===== config.mk =====
export PLATFORM = ihp-sg13g2
export DESIGN_NAME = debug_sysbus_arb
export DESIGN_NICKNAME = d
export VERILOG_FILES = /design/src/rtl/debug_pack.sv /design/src/rtl/debug_arb_ord_fifo.sv /design/src/rtl/debug_sysbus_arb.sv
export SDC_FILE = /design/constraint.sdc
export NUM_CORES = 1
export LEC_CHECK = 0
export ABC_AREA = 1
export BUFFER_PORTS_ARGS = -buffer_cell sg13g2_buf_1
export CAP_MARGIN = 20
export CORE_MARGIN = 22
export CORE_UTILIZATION = 38
export DETAILED_ROUTE_END_ITERATION = 12
export PLACE_DENSITY = 0.89
export SLEW_MARGIN = 10
export SYNTH_ARGS = -nofsm -noshare
export SYNTH_HDL_FRONTEND = slang
export SYNTH_SLANG_ARGS = --single-unit

===== constraint.sdc =====
create_clock -name dm_clk -period 1.7 [get_ports dm_clk]
set_input_delay 0.34 -clock dm_clk [delete_from_list [all_inputs] [get_ports dm_clk]]
set_output_delay 0.34 -clock dm_clk [all_outputs]
set_load 0.05 [all_outputs]

===== src/rtl/debug_pack.sv =====
// Shared types and constants for the debug-module system-bus path.
package debug_pack;

  localparam int SYSBUS_PLD_W = 69;

  localparam logic ARB_SRC_CORE = 1'b0;
  localparam logic ARB_SRC_DBG  = 1'b1;

  typedef struct packed {
    logic [31:0] addr;
    logic [31:0] data;
    logic [3:0]  strb;
    logic        opcode;
  } sysbus_req_pld_t;

  typedef enum logic {
    ARB_IDLE   = 1'b0,
    ARB_LOCKED = 1'b1
  } arb_state_t;

endpackage


===== src/rtl/debug_arb_ord_fifo.sv =====
// In-order source-ID FIFO: one bit per outstanding bus transaction, head = oldest.
`default_nettype none
module debug_arb_ord_fifo #(
  parameter int DEPTH = 4
) (
  input  logic                   clk,
  input  logic                   rst,
  input  logic                   push,
  input  logic                   push_id,
  input  logic                   pop,
  output logic                   head,
  output logic                   full,
  output logic                   empty,
  output logic [$clog2(DEPTH):0] count
);

  localparam int AW = $clog2(DEPTH);
  localparam int CW = AW + 1;

  logic [DEPTH-1:0] mem;
  logic [AW-1:0]    wr_ptr;
  logic [AW-1:0]    rd_ptr;

  always_ff @(posedge clk) begin
    if (rst) begin
      mem    <= '0;
      wr_ptr <= '0;
      rd_ptr <= '0;
      count  <= '0;
    end else begin
      if (push) begin
        mem[wr_ptr] <= push_id;
        wr_ptr      <= wr_ptr + 1'b1;
      end
      if (pop) begin
        rd_ptr <= rd_ptr + 1'b1;
      end
      case ({push, pop})
        2'b10:   count <= count + 1'b1;
        2'b01:   count <= count - 1'b1;
        default: count <= count;
      endcase
    end
  end

  assign head  = mem[rd_ptr];
  assign full  = (count == CW'(DEPTH));
  assign empty = (count == '0);

endmodule
`default_nettype wire


===== src/rtl/debug_sysbus_arb.sv =====
// 2:1 arbiter (hart LSU = src 0, debug sysbus = src 1) onto one system-bus master port.
// Optional macro DEBUG_SYSBUS_ARB_DBG_PRIO_EN gives the debug source strict priority in IDLE.
`default_nettype none
module debug_sysbus_arb
  import debug_pack::*;
#(
  parameter int OST_DEPTH = 4,
  parameter int PLD_W     = SYSBUS_PLD_W
) (
  input  logic                        dm_clk,
  input  logic                        dm_rst,
  input  logic                        core_req_vld,
  output logic                        core_req_rdy,
  input  logic [PLD_W-1:0]            core_req_pld,
  output logic                        core_ack_vld,
  input  logic                        core_ack_rdy,
  output logic [31:0]                 core_ack_data,
  input  logic                        dbg_req_vld,
  output logic                        dbg_req_rdy,
  input  logic [PLD_W-1:0]            dbg_req_pld,
  output logic                        dbg_ack_vld,
  input  logic                        dbg_ack_rdy,
  output logic [31:0]                 dbg_ack_data,
  output logic                        bus_req_vld,
  input  logic                        bus_req_rdy,
  output logic [PLD_W-1:0]            bus_req_pld,
  input  logic                        bus_ack_vld,
  output logic                        bus_ack_rdy,
  input  logic [31:0]                 bus_ack_data,
  output logic [$clog2(OST_DEPTH):0]  ost_cnt,
  output logic                        err_orphan_ack
);

  arb_state_t state;
  arb_state_t state_nxt;
  logic       lock_src;
  logic       lock_src_nxt;
  logic       last_src;
  logic       idle_src;
  logic       sel_src;
  logic       sel_vld;
  logic       fifo_full;
  logic       fifo_empty;
  logic       fifo_head;
  logic       push;
  logic       pop;

`ifdef DEBUG_SYSBUS_ARB_DBG_PRIO_EN
  always_comb begin
    idle_src = dbg_req_vld ? ARB_SRC_DBG : ARB_SRC_CORE;
  end
`else
  always_comb begin
    idle_src = ARB_SRC_CORE;
    if (core_req_vld && dbg_req_vld) begin
      idle_src = ~last_src;
    end else if (dbg_req_vld) begin
      idle_src = ARB_SRC_DBG;
    end
  end
`endif

  always_comb begin
    state_nxt    = state;
    lock_src_nxt = lock_src;
    sel_src      = idle_src;
    sel_vld      = 1'b0;
    case (state)
      ARB_IDLE: begin
        sel_src = idle_src;
        sel_vld = !fifo_full && (core_req_vld || dbg_req_vld);
        if (sel_vld && !bus_req_rdy) begin
          state_nxt    = ARB_LOCKED;
          lock_src_nxt = idle_src;
        end
      end
      ARB_LOCKED: begin
        // Selection frozen so the bus sees a stable request until it accepts it.
        sel_src = lock_src;
        sel_vld = !fifo_full && ((lock_src == ARB_SRC_DBG) ? dbg_req_vld : core_req_vld);
        if (sel_vld && bus_req_rdy) begin
          state_nxt = ARB_IDLE;
        end
      end
      default: state_nxt = ARB_IDLE;
    endcase
  end

  // last_src resets to the debug source so that the first tie after reset goes to the core.
  always_ff @(posedge dm_clk) begin
    if (dm_rst) begin
      state    <= ARB_IDLE;
      lock_src <= ARB_SRC_CORE;
      last_src <= ARB_SRC_DBG;
    end else begin
      state    <= state_nxt;
      lock_src <= lock_src_nxt;
      if (push) begin
        last_src <= sel_src;
      end
    end
  end

  assign bus_req_vld  = sel_vld;
  assign bus_req_pld  = !sel_vld ? '0 : ((sel_src == ARB_SRC_DBG) ? dbg_req_pld : core_req_pld);
  assign push         = sel_vld && bus_req_rdy;
  assign core_req_rdy = push && (sel_src == ARB_SRC_CORE);
  assign dbg_req_rdy  = push && (sel_src == ARB_SRC_DBG);

  // With nothing outstanding, acks are drained and flagged rather than routed.
  assign bus_ack_rdy   = fifo_empty ? bus_ack_vld
                                    : ((fifo_head == ARB_SRC_DBG) ? dbg_ack_rdy : core_ack_rdy);
  assign core_ack_vld  = bus_ack_vld && !fifo_empty && (fifo_head == ARB_SRC_CORE);
  assign dbg_ack_vld   = bus_ack_vld && !fifo_empty && (fifo_head == ARB_SRC_DBG);
  assign core_ack_data = bus_ack_data;
  assign dbg_ack_data  = bus_ack_data;
  assign pop           = bus_ack_vld && bus_ack_rdy && !fifo_empty;

  always_ff @(posedge dm_clk) begin
    if (dm_rst) begin
      err_orphan_ack <= 1'b0;
    end else if (bus_ack_vld && fifo_empty) begin
      err_orphan_ack <= 1'b1;
    end
  end

  debug_arb_ord_fifo #(
    .DEPTH (OST_DEPTH)
  ) u_ord_fifo (
    .clk     (dm_clk),
    .rst     (dm_rst),
    .push    (push),
    .push_id (sel_src),
    .pop     (pop),
    .head    (fifo_head),
    .full    (fifo_full),
    .empty   (fifo_empty),
    .count   (ost_cnt)
  );

endmodule
`default_nettype wire

==> out/results.ini, run 1 <==
[status]
status = completed

[floorplanning]
fp-row-count = 26
die_h_um = 145
dieArea_mm2 = 0.0209
ios = 321
initial_core_util_pct = 39.1
die_x_um = 145
n_tap_cell = 0
core_area_mm2 = 0.00986

[synth]
synthTopCellsByArea = a21oi_1 (19%), dfrbpq_1 (19%), o21ai_1 (18%), buf_1 (16%), inv_1 (12%)
synth_seq_cells = 15
netlist.area_leader.share_pct = 19.3
yosys.area.top_type = a21oi_1
postSynthCellCount = 416
yosysWarnings = 1
ys_types = 19
synth.most_common_cell = inv_1
ys_top_cells_by_count = inv_1 (88), buf_1 (84), a21oi_1 (82)
syn-cell-area_mm2 = 0.00385
ys.flop_type = dfrbpq_1
seq_area_frac_synth_pct = 19.1
synth_area_per_cell_um2 = 9.26

[timing]
fin_crit_sh_pct = 97.5
drv_fanout = 0
skew_ns = 0.00421
slew_violations = 0
worstMarginPinSlew_ns = 0.227
finalCriticalPeriod_ns = 1.66
setup_viol = 0
max-slew-margin-rel_pct = 91.0
whs_ns = 0.298
fmax_ghz = 0.604
setup_tns_ns = 0
hold_violations = 0

[global_routing]
antenna_found_initial = 0
grt_max_degree = 9
grt_pass1_wl_um = 26400
grt_pass1_vias = 3200
grt.overflow.total = 0
track_usage_pct = 11.6

[critical_path]
critPathCaptureType = output pin
path_max_fanout = 8
worst_setup_path_start_kind = input port
crit_type = input port to output pin
timing.rr.start = u_ord_fifo.count[0]$_SDFFE_PP0P_
arrival_ns = 1.32
reg2reg_depth = 12
cp.required_ns = 1.36
r2r_end = u_ord_fifo.count[0]$_SDFFE_PP0P_
rrSetupSlack_ns = 0.29

[clocking]
clockBufferDepth = 2
clk_pin_slew_ns = 0.03
htreeDepth = 2
insertion_delay_ns = 0.18
clkSinkCount = 15
cts_root_buffer = buf_4
cts_made_buffers = 5
cts_tree = built

[finish]
diodes = 0
areaGrowthSynthToFinish_pct = 82.7
fillCellCount = 446
ff_latch_area_um2 = 735
nets = 799
instances_no_fill = 620
final_layout_size_suffix_gt1_share_pct = 24.0
fin_area_mm2 = 0.00703
multiInputGateArea_mm2 = 0.00214

[place]
placed_cells = 613
post_dp_cell_area_mm2 = 0.00677
place_hpwl_um = 16900
io_buffers = 224
gp_congestion = 0.678

[drt]
final_antenna_net_count = 0
drt-initial-drc-count = 383
wl_um = 19200
drc = 0
via_per_inst = 5.72
num_vias = 3548
wl_per_cell_um = 31.0
dr.pass1.iters = 4

[min_path]
hold_end = err_orphan_ack$_SDFFE_PP0P_
min_path_cells = 2
hp-start = err_orphan_ack$_SDFFE_PP0P_
min_path_type = flop to flop

[pwr]
ir_drop_uv = 4630
p_leak_nw = 264
pwr_density_cell_mw_per_mm2 = 477
totalPowerFinal_mw = 3.36

[job]
max_cap_violations = 0

[how the worst max path moves through the flow]
stage / start / end / slack (ns) / cells past startpoint
floorplan: u_ord_fifo.count[0]$_SDFFE_PP0P_ / bus_req_pld[55] / 0.03 / 8
global placement: core_req_vld / bus_req_pld[2] / 0.009 / 11
detailed placement: core_req_vld / bus_req_pld[66] / -0.04 / 10
CTS: core_req_vld / bus_req_pld[53] / -0.007 / 12
global route: core_req_vld / bus_req_pld[16] / -0.02 / 11
finish: core_req_vld / bus_req_pld[3] / 0.04 / 10
[metrics by stage]
step | util, % | setup WS, ns
finish | 71.3 | 0.0432
global route | 71.3 | -0.0171
detailed placement | 68.6 | -0.0369
CTS | 69.6 | -0.00665
global placement | 68.6 | 0.00914
floorplan | - | 0.0270
[worst max-delay path, stage by stage]
cell and delay [ns]:
buf_1 0.07, inv_2 0.03, o21ai_1 0.11, nand3_1 0.11, nand2_2 0.13, buf_8 0.11
buf_2 0.10, o21ai_1 0.06, a21oi_1 0.12, buf_8 0.12
[where the power goes]
part	internal, mW	switching [mW]
clock network	0.109	0.0803
registers	0.551	0.0323
logic	1.11	1.48
total	1.77	1.59
[cells in the final DEF (no fill, tap or decap), drive strengths merged]
cell type,instances
nor3,7
nor2,13
tiehi,15
o21ai,76
nand2b,3
a21oi,82
dfrbpq,15
xnor2,1
inv,91
nand3,10
nand2,28
buf,277
nor2b,2
[what timing repair did]
item                       CTS  global route
setup endpoints to repair   51            63
hold buffers                 0             0
gates resized for setup      4            32
setup buffers                0             1
pin swaps                    0             3
[final cells by class]
type                       count  area share [%]
timing repair buffer         272            49.5
multi-input combinational    222            30.4
sequential                    15            10.4
inverter                      90            7.04
tie                           15            1.55
clock buffer                   5            1.03
clock inverter                 1          0.0774
[state kept, by name (all words and copies together) (netlist names)]
name               flops
lock_src               1
u_ord_fifo.count       3
last_src               1
state                  1
u_ord_fifo.mem         4
u_ord_fifo.wr_ptr      2
u_ord_fifo.rd_ptr      2
err_orphan_ack         1
[logic make-up after synthesis]
family | after synthesis | synth area share (%)
AOI/OAI and AO/OA | 158 | 37.2
xor gates and xnor gates | 1 | 0.377
buffers and inverters | 178 | 29.7
DFF | 15 | 19.1
other | 1 | 0.189
and+or+nand+nor | 63 | 13.4
[routing by layer]
layer / track usage (%) / wire [um] / vias up
Metal5: 0 / 0 / -
Metal3: 16.5 / 7890 / 220
Metal2: 31.1 / 10300 / 1664
Metal4: 0.482 / 1030 / 0
Metal1: - / - / 1664
Power figures use the tool's default switching activity.
==> run 2, diff against run 1 <==
- PLACE_DENSITY: 0.89 -> not set
- PLACE_DENSITY_LB_ADDON: not set -> 0.08
==> out/results.ini, run 2 (synthesis results as in run 1) <==
[critical_path]
critPathCaptureType = output pin
path_max_fanout = 8
critPathBufInv = 7
crit_top_cell = buf_4
cp_top_family = buffers and inverters
worst_setup_path_start_kind = input port
path_cells = buf_1 > inv_1 > a21oi_2 > nand2_1 > nand2_2 > inv_2 > buf_4 > buf_4 > buf_2 > o21ai_1 > a21oi_1 > buf_8
arrival_ns = 1.35
crit_type = input port to output pin
cpMaxStageDelayCell = a21oi_1
cp.required_ns = 1.36
slowest_delay_ns = 0.15

[pwr]
pwr_density_cell_mw_per_mm2 = 474
pwr-share-clk_pct = 5.8
p_sw_mw = 1.53
pwr-share-seq_pct = 17.9
swShare_pct = 46.9
p_leak_nw = 252
ir_drop_uv = 6390
intPower_mw = 1.73
p_comb_share_pct = 76.3

[drt]
dr.pass1.iters = 4
via_per_inst = 5.23
drc = 0
wl_um = 16900
final_antenna_net_count = 0
num_vias = 3235
drt-initial-drc-count = 172
wl_per_cell_um = 27.3

[timing]
setup_viol = 0
drv_fanout = 0
fmax_ghz = 0.592
fin_crit_sh_pct = 99.4
whs_ns = 0.296
slew_violations = 0
max-slew-margin-rel_pct = 91.1
layout_setup_ws_ns = 0.0104
rsz0062_at_grt = true
skew_ns = 0.00545
worstMarginPinSlew_ns = 0.224
finalCriticalPeriod_ns = 1.69
hold_violations = 0
setup_tns_ns = 0

[clocking]
cts_root_buffer = buf_4
clockBufferDepth = 2
cts_tree = built
clk_pin_slew_ns = 0.03
clkSinkCount = 15
cts_made_buffers = 5
htreeDepth = 2
insertion_delay_ns = 0.18

[floorplanning]
ios = 321
die_x_um = 145
die_h_um = 145
n_tap_cell = 0
dieArea_mm2 = 0.0209
fp-row-count = 26
initial_core_util_pct = 39.1
core_area_mm2 = 0.00986

[finish]
areaGrowthSynthToFinish_pct = 78.9
largestRegisters = u_ord_fifo.mem x4, u_ord_fifo.count x3
nets = 798
layout_commonest_cell = buf_1
largest_reg_flops = 4
diodes = 0
final_layout_size_suffix_gt1_share_pct = 22.3
regMostFlops = u_ord_fifo.mem
mostFrequentLayoutCells = buf_1 (177), inv_1 (88), buf_8 (81), o21ai_1 (76), a21oi_1 (54)

[global_routing]
track_usage_pct = 10.5
antenna_found_initial = 0
grt_pass1_vias = 3032
grt.overflow.total = 0
grt_pass1_wl_um = 24000
grt_max_degree = 9

[place]
io_buffers = 224
place_ws_ns = -0.0231
place_hpwl_um = 15400
gp_congestion = 0.688

[status]
status = completed

[job]
max_cap_violations = 0

[min_path]
min_path_type = flop to flop

run 2: cell count changes in the layout (fill, tap and decap cells not counted), moves of 2 or more:
cell and delta:
a21oi_1 +2, a21oi_2 -2, buf_1 +8, buf_2 -2
buf_8 -8
run 2: worst paths after layout:
path / cells after the start / endpoint / slack, ns / start
min: 2 / err_orphan_ack$_SDFFE_PP0P_ / 0.30 / err_orphan_ack$_SDFFE_PP0P_
max reg2reg: 12 / u_ord_fifo.count[0]$_SDFFE_PP0P_ / 0.33 / u_ord_fifo.count[0]$_SDFFE_PP0P_
min reg2reg: 2 / err_orphan_ack$_SDFFE_PP0P_ / 0.30 / err_orphan_ack$_SDFFE_PP0P_
max: 12 / bus_req_pld[65] / 0.01 / dbg_req_vld
run 2: power groups by stage:
stage / logic [mW] / registers [mW] / clock network [mW]
2_1_floorplan: 1.33 / 0.625 / 0
4_1_cts: 2.45 / 0.581 / 0.198
3_5_place_dp: 2.44 / 0.586 / 0
6_report: 2.49 / 0.583 / 0.190
3_3_place_gp: 2.42 / 0.585 / 0
5_1_grt: 2.62 / 0.588 / 0.211
run 2: what timing repair did:
item,in CTS,in global routing
hold buffers,0,0
setup buffers,0,1
pin swaps,0,2
cloned,0,0
resized for setup,3,29
setup endpoints to repair,16,54
run 2: area by class of cell:
cell class	instances	area, um^2
repair buffers	271	3350
fillers	533	2970
multi-input cells	222	2120
flip-flops and latches	15	737
inverters	90	495
tie cells	15	109
clock buffers	5	72.6
clock inverters	1	5.44
run 2: worst min-delay path, cell delays in order, from the launching register on:
cell and delay (ns):
dfrbpq_1 0.18, inv_1 0.03, a21oi_1 0.05
run 2: routing by layer:
metal	wire (um)	share of wire [%]	GRT usage, %	vias to the layer above
Metal5	27	0.16	0	-
Metal4	609	3.6	0.766	3
Metal3	7270	43	16.2	96
Metal2	9000	53	26.3	1481
Metal1	-	-	-	1655
run 2: stage by stage:
stage / total power [mW] / std cells / util [%] / cell area, um^2
finish: 3.26 / 619 / 69.9 / 6890
global route: 3.42 / 619 / 69.9 / 6890
CTS: 3.23 / 618 / 68.3 / 6740
detailed placement: 3.02 / 612 / 67.4 / 6650
global placement: 3.00 / 612 / 67.4 / 6650
floorplan: 1.96 / 430 / - / 4000
